===== src/rtl/ppi_pkg.sv =====
// rtl/ppi_pkg.sv - shared constants and FSM state type for the 8255A Group A mode 1 controller
package ppi_pkg;

  localparam logic [1:0] ADDR_PA = 2'b00;
  localparam logic [1:0] ADDR_PB = 2'b01;
  localparam logic [1:0] ADDR_PC = 2'b10;
  localparam logic [1:0] ADDR_CW = 2'b11;

  localparam logic [1:0] MODE0 = 2'b00;
  localparam logic [1:0] MODE1 = 2'b01;
  localparam logic [1:0] MODE2 = 2'b10;

  localparam int CW_SET_BIT   = 7;
  localparam int CW_A_MODE_HI = 6;
  localparam int CW_A_MODE_LO = 5;
  localparam int CW_A_DIR     = 4;

  // Port C bit-set/reset selectors (din[3:1]) that address INTE_A
  localparam logic [2:0] BSR_INTE_A_IN  = 3'b100;
  localparam logic [2:0] BSR_INTE_A_OUT = 3'b110;

  typedef enum logic [1:0] {IDLE, FULL, BUSY, ACKD} state_e;

endpackage


===== src/rtl/ppi_sync_edge.sv =====
// rtl/ppi_sync_edge.sv - multi-stage synchronizer for an asynchronous pin with rise/fall pulses
module ppi_sync_edge #(
  parameter int unsigned STAGES = 2
) (
  input  logic clk,
  input  logic reset_n,
  input  logic async_in,
  output logic sync_out,
  output logic rise,
  output logic fall
);

  logic [STAGES-1:0] sync_q, sync_d;
  logic              prev_q, prev_d;

  always_comb begin
    sync_d = {sync_q[STAGES-2:0], async_in};
    prev_d = sync_q[STAGES-1];
  end

  always_ff @(posedge clk or negedge reset_n) begin
    if (!reset_n) begin
      sync_q <= '1;
      prev_q <= 1'b1;
    end else begin
      sync_q <= sync_d;
      prev_q <= prev_d;
    end
  end

  assign sync_out = sync_q[STAGES-1];
  assign rise     = ~prev_q & sync_q[STAGES-1];
  assign fall     = prev_q & ~sync_q[STAGES-1];

endmodule


===== src/rtl/ppi_mode1_ctrl_a.sv =====
// rtl/ppi_mode1_ctrl_a.sv - 8255A Group A mode 1 strobed handshake controller (option: PPI_OVERRUN_EN)
module ppi_mode1_ctrl_a
  import ppi_pkg::*;
#(
  parameter int unsigned SYNC_STAGES = 2,
  parameter logic [7:0]  RESET_CW    = 8'h9B
) (
  input  logic       clk,
  input  logic       reset_n,
  input  logic       cs_n,
  input  logic       rd_n,
  input  logic       wr_n,
  input  logic [1:0] addr,
  input  logic [7:0] din,
  output logic [7:0] dout,
  output logic       dout_en,
  input  logic [7:0] pa_in,
  output logic [7:0] pa_out,
  output logic       pa_oe,
  input  logic       stb_n,
  input  logic       ack_n,
  output logic       ibf,
  output logic       obf_n,
  output logic       intr,
  output logic       mode1_act
);

  logic [7:0] cw_q, cw_d;
  logic [7:0] pa_out_q, pa_out_d;
  logic [7:0] pa_latch_q, pa_latch_d;
  state_e     state_q, state_d;
  logic       ibf_q, ibf_d;
  logic       obf_n_q, obf_n_d;
  logic       intr_q, intr_d;
  logic       inte_q, inte_d;
  logic       wr_prev_q, rd_prev_q;
  logic       ovr_bit;
  logic       cw_unused;

  logic stb_s, stb_rise, stb_fall;
  logic ack_s, ack_rise, ack_fall;

  ppi_sync_edge #(.STAGES(SYNC_STAGES)) u_stb_sync (
    .clk      (clk),
    .reset_n  (reset_n),
    .async_in (stb_n),
    .sync_out (stb_s),
    .rise     (stb_rise),
    .fall     (stb_fall)
  );

  ppi_sync_edge #(.STAGES(SYNC_STAGES)) u_ack_sync (
    .clk      (clk),
    .reset_n  (reset_n),
    .async_in (ack_n),
    .sync_out (ack_s),
    .rise     (ack_rise),
    .fall     (ack_fall)
  );

  logic in_mode, is_mode1, sel_pa, sel_cw;
  logic wr_commit, cw_wr, pa_wr, pa_wr_start, pa_rd_start, pa_rd_end;

  assign in_mode   = cw_q[CW_A_DIR];
  assign is_mode1  = (cw_q[CW_A_MODE_HI:CW_A_MODE_LO] == MODE1);
  assign cw_unused = ^cw_q[3:0] ^ cw_q[CW_SET_BIT];
  assign sel_pa    = ~cs_n & (addr == ADDR_PA);
  assign sel_cw    = ~cs_n & (addr == ADDR_CW);

  // Bus strobes are sampled every clock; commits happen on the trailing edge of wr_n
  assign wr_commit   = ~wr_prev_q & wr_n;
  assign cw_wr       = wr_commit & sel_cw;
  assign pa_wr       = wr_commit & sel_pa;
  assign pa_wr_start = wr_prev_q & ~wr_n & sel_pa;
  assign pa_rd_start = rd_prev_q & ~rd_n & sel_pa;
  assign pa_rd_end   = ~rd_prev_q & rd_n & sel_pa;

`ifdef PPI_OVERRUN_EN
  logic ovr_q, ovr_d;
  assign ovr_bit = ovr_q;
`else
  assign ovr_bit = 1'b0;
`endif

  always_comb begin
    cw_d       = cw_q;
    pa_out_d   = pa_out_q;
    pa_latch_d = pa_latch_q;
    state_d    = state_q;
    ibf_d      = ibf_q;
    obf_n_d    = obf_n_q;
    intr_d     = intr_q;
    inte_d     = inte_q;
`ifdef PPI_OVERRUN_EN
    ovr_d      = ovr_q;
`endif
    // A control write takes the whole cycle; any pin edge landing with it is dropped
    if (cw_wr) begin
      if (din[CW_SET_BIT]) begin
        cw_d     = din;
        state_d  = IDLE;
        ibf_d    = 1'b0;
        obf_n_d  = 1'b1;
        intr_d   = 1'b0;
        inte_d   = 1'b0;
        pa_out_d = 8'h00;
`ifdef PPI_OVERRUN_EN
        ovr_d    = 1'b0;
`endif
      end else if (is_mode1) begin
        if (in_mode && din[3:1] == BSR_INTE_A_IN) begin
          inte_d = din[0];
          intr_d = din[0] & ibf_q & stb_s;
        end else if (!in_mode && din[3:1] == BSR_INTE_A_OUT) begin
          inte_d = din[0];
          intr_d = din[0] & obf_n_q & ack_s;
        end
      end
    end else begin
      if (pa_wr && !in_mode) pa_out_d = din;
      if (is_mode1 && in_mode) begin
        case (state_q)
          IDLE: begin
            if (stb_fall) begin
              pa_latch_d = pa_in;
              ibf_d      = 1'b1;
              state_d    = FULL;
            end
          end
          FULL: begin
            if (stb_rise)    intr_d = inte_q;
            if (pa_rd_start) intr_d = 1'b0;
            if (pa_rd_end) begin
              ibf_d   = 1'b0;
              state_d = IDLE;
            end
`ifdef PPI_OVERRUN_EN
            if (stb_fall)    ovr_d = 1'b1;
`endif
          end
          default: ;
        endcase
      end else if (is_mode1) begin
        case (state_q)
          IDLE: begin
            if (pa_wr_start) intr_d = 1'b0;
            if (pa_wr) begin
              obf_n_d = 1'b0;
              state_d = BUSY;
            end
          end
          BUSY: begin
            if (ack_fall) begin
              obf_n_d = 1'b1;
              state_d = ACKD;
            end
`ifdef PPI_OVERRUN_EN
            if (pa_wr) ovr_d = 1'b1;
`endif
          end
          ACKD: begin
            if (ack_rise) begin
              intr_d  = inte_q;
              state_d = IDLE;
            end
          end
          default: ;
        endcase
      end
    end
  end

  always_ff @(posedge clk or negedge reset_n) begin
    if (!reset_n) begin
      cw_q       <= RESET_CW;
      pa_out_q   <= 8'h00;
      pa_latch_q <= 8'h00;
      state_q    <= IDLE;
      ibf_q      <= 1'b0;
      obf_n_q    <= 1'b1;
      intr_q     <= 1'b0;
      inte_q     <= 1'b0;
      wr_prev_q  <= 1'b1;
      rd_prev_q  <= 1'b1;
`ifdef PPI_OVERRUN_EN
      ovr_q      <= 1'b0;
`endif
    end else begin
      cw_q       <= cw_d;
      pa_out_q   <= pa_out_d;
      pa_latch_q <= pa_latch_d;
      state_q    <= state_d;
      ibf_q      <= ibf_d;
      obf_n_q    <= obf_n_d;
      intr_q     <= intr_d;
      inte_q     <= inte_d;
      wr_prev_q  <= wr_n;
      rd_prev_q  <= rd_n;
`ifdef PPI_OVERRUN_EN
      ovr_q      <= ovr_d;
`endif
    end
  end

  assign dout_en = ~cs_n & ~rd_n & ((addr == ADDR_PA) | (addr == ADDR_PC));

  always_comb begin
    dout = 8'h00;
    if (dout_en) begin
      if (addr == ADDR_PA)  dout = in_mode ? pa_latch_q : pa_out_q;
      else if (in_mode)     dout = {2'b00, ibf_q, inte_q, intr_q, 2'b00, ovr_bit};
      else                  dout = {obf_n_q, inte_q, 2'b00, intr_q, 2'b00, ovr_bit};
    end
  end

  assign pa_out    = pa_out_q;
  assign pa_oe     = ~cw_q[CW_A_DIR];
  assign ibf       = ibf_q;
  assign obf_n     = obf_n_q;
  assign intr      = intr_q;
  assign mode1_act = is_mode1;

endmodule


===== config.mk =====
export PLATFORM = asap7
export DESIGN_NAME = ppi_mode1_ctrl_a
export DESIGN_NICKNAME = d
export VERILOG_FILES = /design/src/rtl/ppi_pkg.sv /design/src/rtl/ppi_sync_edge.sv /design/src/rtl/ppi_mode1_ctrl_a.sv
export SDC_FILE = /design/constraint.sdc
export NUM_CORES = 1
export LEC_CHECK = 0
export BUFFER_PORTS_ARGS = -buffer_cell BUFx2_ASAP7_75t_R
export CORE_ASPECT_RATIO = 0.9
export CORE_MARGIN = 1.5
export CORE_UTILIZATION = 35
export CORNER = TC
export DETAILED_ROUTE_END_ITERATION = 10
export PLACE_DENSITY_LB_ADDON = 0.12
export SLEW_MARGIN = 10
export SYNTH_ARGS = -nofsm -noshare
export SYNTH_HDL_FRONTEND = slang
export SYNTH_SLANG_ARGS = --single-unit

===== constraint.sdc =====
# times in ps, capacitances in fF
create_clock -name clk -period 260 [get_ports clk]
set_input_delay 39 -clock clk [delete_from_list [all_inputs] [get_ports clk]]
set_output_delay 39 -clock clk [all_outputs]
set_load 10 [all_outputs]

==> run_results.csv <==
group,metric,value,unit
setup_path,path_delay_family,"flip-flops",
global_route,grt_first_pass_wirelength,1130,µm
route,dr.pass1.iters,3,
global_route,grt_overflow,0,
global_route,grt.total_usage,5.98,%
synthesis,yosysTopAreaCell,"DFFASRHQNx1",
route,m2Wirelength,311,µm
final_layout,multi_input_area,15.1,µm²
global_route,grt_max_degree,23,
route,routedWlPerCell,1.82,µm
setup_path,critPathMaxFanout,4,
synthesis,yosysTopAreaCellShare,42.6,%
power_and_ir_drop,internal-power,0.000391,W
hold_path,min_to,"rd_prev_q$_DFF_PN1_",
setup_path,start_kind,"flop",
synthesis,syn_avg_cell_area,0.135,µm²
setup_path,worstRegToRegCells,7,
hold_path,worstHoldStart,"rd_n",
setup_path,critPathCaptureType,"primary output",
power_and_ir_drop,peakVddDrop,3.42,mV
job,drv_cap,0,
hold_path,holdPathStages,2,
timing,final.min_clock_period,303,ps
final_layout,antennaDiodeCount,0,
power_and_ir_drop,power_frac_clock,12.8,%
timing,slew_headroom,62.7,%
floorplanning,die-area,148,µm²
timing,setup_slack,-42.8,ps
final_layout,seqCellArea,12.5,µm²
route,wl_m3,305,µm
timing,drv_slew,0,
run_status,status,"finished with violations",
setup_path,crit_slowest_cell,"DFFASRHQNx1",
route,drc,0,
setup_path,worstPathCellList,"BUFx6f > OR2x2 > OA211x2 > AOI211x1 > BUFx6f",
power_and_ir_drop,power.density_cell_area,16800,nW/µm²
final_layout,fillCellCount,458,
synthesis,seq_area_frac_synth,42.6,%
setup_path,path_class,"flop to primary output",
synthesis,synth_cells,217,
synthesis,ys_ff_latch,33,
power_and_ir_drop,p_leak,31.2,nW
timing,fin_crit_sh,116,%
floorplanning,die_x,12.7,µm
route,dr.first_iter.drc_count,30,
clocking,cts_tree,"done",
setup_path,r2r_end,"pa_latch_q[3]$_DFFE_PN0P_",
timing,rsz0062_at_grt,"yes",
timing,setup_violations,20,
setup_path,rr_startpoint,"cw_q[4]$_DFFE_PN1P_",
final_layout,drive_gt1_share,46.5,%
clocking,clk_latency,52,ps
floorplanning,die_h,11.7,µm
floorplanning,core.rowCount,31,
setup_path,path_buf_inv,2,
power_and_ir_drop,p_comb_share,54.2,%
route,top_layer_used,"M5",
floorplanning,ios,47,
clocking,clock-sinks,33,
setup_path,crit_required,221,ps
clocking,htreeDepth,2,
synthesis,synth.area.top_cells,"DFFASRHQNx1 (43%), AO21x1 (4.8%), INVx1 (4.8%)",
power_and_ir_drop,power.switching,0.000288,W
placed_design,dp_hpwl,568,µm
route,routed_via_density,6.24,
route,antenna_left,0,
run_status,violations,"setup timing",
final_layout,fin_util,50.2,%
power_and_ir_drop,switching_share,42.4,%
final_layout,layout.cells.non_filler,395,
clocking,clk_transition_reported_paths,33,ps
synthesis,synth_cell_types,35,
global_route,grt_pass1_vias,2163,
route,via_count,2466,
clocking,cts_buffer_depth,2,
floorplanning,coreArea,80.5,µm²
setup_path,cp_common_cell,"BUFx6f",
timing,tightest_slew,119,ps
timing,skew,5.19,ps
route,wl_m4,74,µm
synthesis,synth_area,29.4,µm²
clocking,cts_made_buffers,5,
synthesis,yosysWarnings,1,
clocking,cts-root-buf,"BUFx2",
placed_design,gp_congestion,0.542,
setup_path,cpPeakStageDelay,80,ps
setup_path,cp.arrival,264,ps
floorplanning,start_util,36.5,%
final_layout,synthToLayoutAreaGrowth,37.6,%
placed_design,numPortBuffers,46,
timing,fmax,3300,MHz
hold_path,hold_path_class,"input port to flop",
setup_path,r2r_setup_slack,-33,ps
power_and_ir_drop,finalPower,0.000679,W
power_and_ir_drop,seqPwrFrac,33.0,%
timing,hold_viol,0,
placed_design,dp_cells,366,
route,wl,717,µm
final_layout,finalNetCount,358,
==> worst max-delay path by stage <==
stage,startpoint,end,slack [ps],depth (start not counted)
global route,cw_q[4]$_DFFE_PN1P_,dout[3],-55,5
CTS,cw_q[4]$_DFFE_PN1P_,dout[3],-45,5
detailed placement,cw_q[4]$_DFFE_PN1P_,dout[3],-2,5
finish,cw_q[4]$_DFFE_PN1P_,dout[3],-43,5
floorplan,cw_q[4]$_DFFE_PN1P_,dout[3],-64,4
global placement,cw_q[4]$_DFFE_PN1P_,dout[3],-0.9,5
==> repair_timing <==
action / in CTS / in global routing
hold endpoints to repair: 7 / 6
setup buffers: 8 / 2
endpoints found under the setup margin: 16 / 21
hold buffers: 7 / 6
pin swaps: 5 / 7
gates resized for setup: 17 / 5
==> kinds of logic after synthesis <==
kind of cell    after synthesis  share of synthesized area [%]
simple gates                 76                           24.0
compound gates               65                           25.1
xor+xnor                      2                           1.09
other cells                   1                          0.149
flops                        33                           42.6
buf+inv                      40                           7.10
==> cells in the final DEF (no fill, tap or decap), types with 3 or more instances in the layout <==
cell,count
DFFASRHQNx1,33
OR2x2,4
OA211x2,12
BUFx3,18
OA21x2,13
OR4x1,3
AO21x1,16
TIEHIx1,33
NAND2x1,12
NOR2x1,10
BUFx6f,14
INVx1,31
OR3x1,10
AO21x2,8
NOR2x2,4
AO32x1,3
AND3x1,12
AND2x2,9
BUFx2,58
AOI21x1,3
==> flip-flops by register name, indices dropped and copies added, names as in the netlist <==
| name | cells |
|---|---|
| pa_latch_q | 8 |
| pa_out | 8 |
| cw_q | 3 |
| state_q | 2 |
| u_ack_sync.sync_q | 2 |
| u_stb_sync.sync_q | 2 |
| ibf | 1 |
| inte_q | 1 |
| intr | 1 |
| obf_n | 1 |
| rd_prev_q | 1 |
| u_ack_sync.prev_q | 1 |
| u_stb_sync.prev_q | 1 |
| wr_prev_q | 1 |
==> final cells by class <==
cell class / instances / share of cell area (%)
flip-flops and latches: 33 / 31.0
clock inverters: 1 / 0.216
well taps: 62 / 4.47
inverters: 32 / 3.50
repair buffers: 85 / 18.5
multi-input cells: 143 / 37.4
tie cells: 33 / 3.57
clock buffers: 6 / 1.33
==> synth_stat cells, drive strengths merged <==
cell type and instances:
AND2 9, AND3 13, AND4 3, AND5 1
AO21 24, AO211 1, AO221 1, AO32 3
AOI21 3, AOI211 2, AOI22 1, BUF 8
DFFASRHQN 33, INV 32, NAND2 13, NOR2 14
NOR3 2, OA21 13, OA211 12, OA22 1
OA31 2, OAI21 1, OAI22 1, OR2 4
OR3 12, OR4 3, OR5 2, TIEHI 1
XOR2 2
==> through the flow <==
stage               setup TNS (ps)  hold WS (ps)  setup slack [ps]  cell area [µm²]
floorplan                     -684          12.3             -63.5             31.1
CTS                           -482         0.816             -44.8             39.6
finish                        -602          3.25             -42.8             40.4
detailed placement           -2.31          44.5             -2.28             37.3
global placement            -0.931          44.4            -0.931             37.3
global route                  -772         0.627             -54.7             40.4
==> power groups by stage <==
stage                     clock [W]  sequential [W]  combinational (W)
after detailed placement          0        0.000229           0.000338
after floorplan                   0        0.000227           0.000268
after CTS                 0.0000889        0.000223           0.000361
after global routing      0.0000934        0.000227           0.000383
after global placement            0        0.000229           0.000339
final                     0.0000872        0.000224           0.000368
==> metal layers <==
layer	GRT usage (%)	vias up
M1	-	947
M2	15.2	1347
M3	10.5	148
M4	2.03	24
M5	1.53	0
M6	0	0
M7	0	-
(Power assumes the default switching activity.)
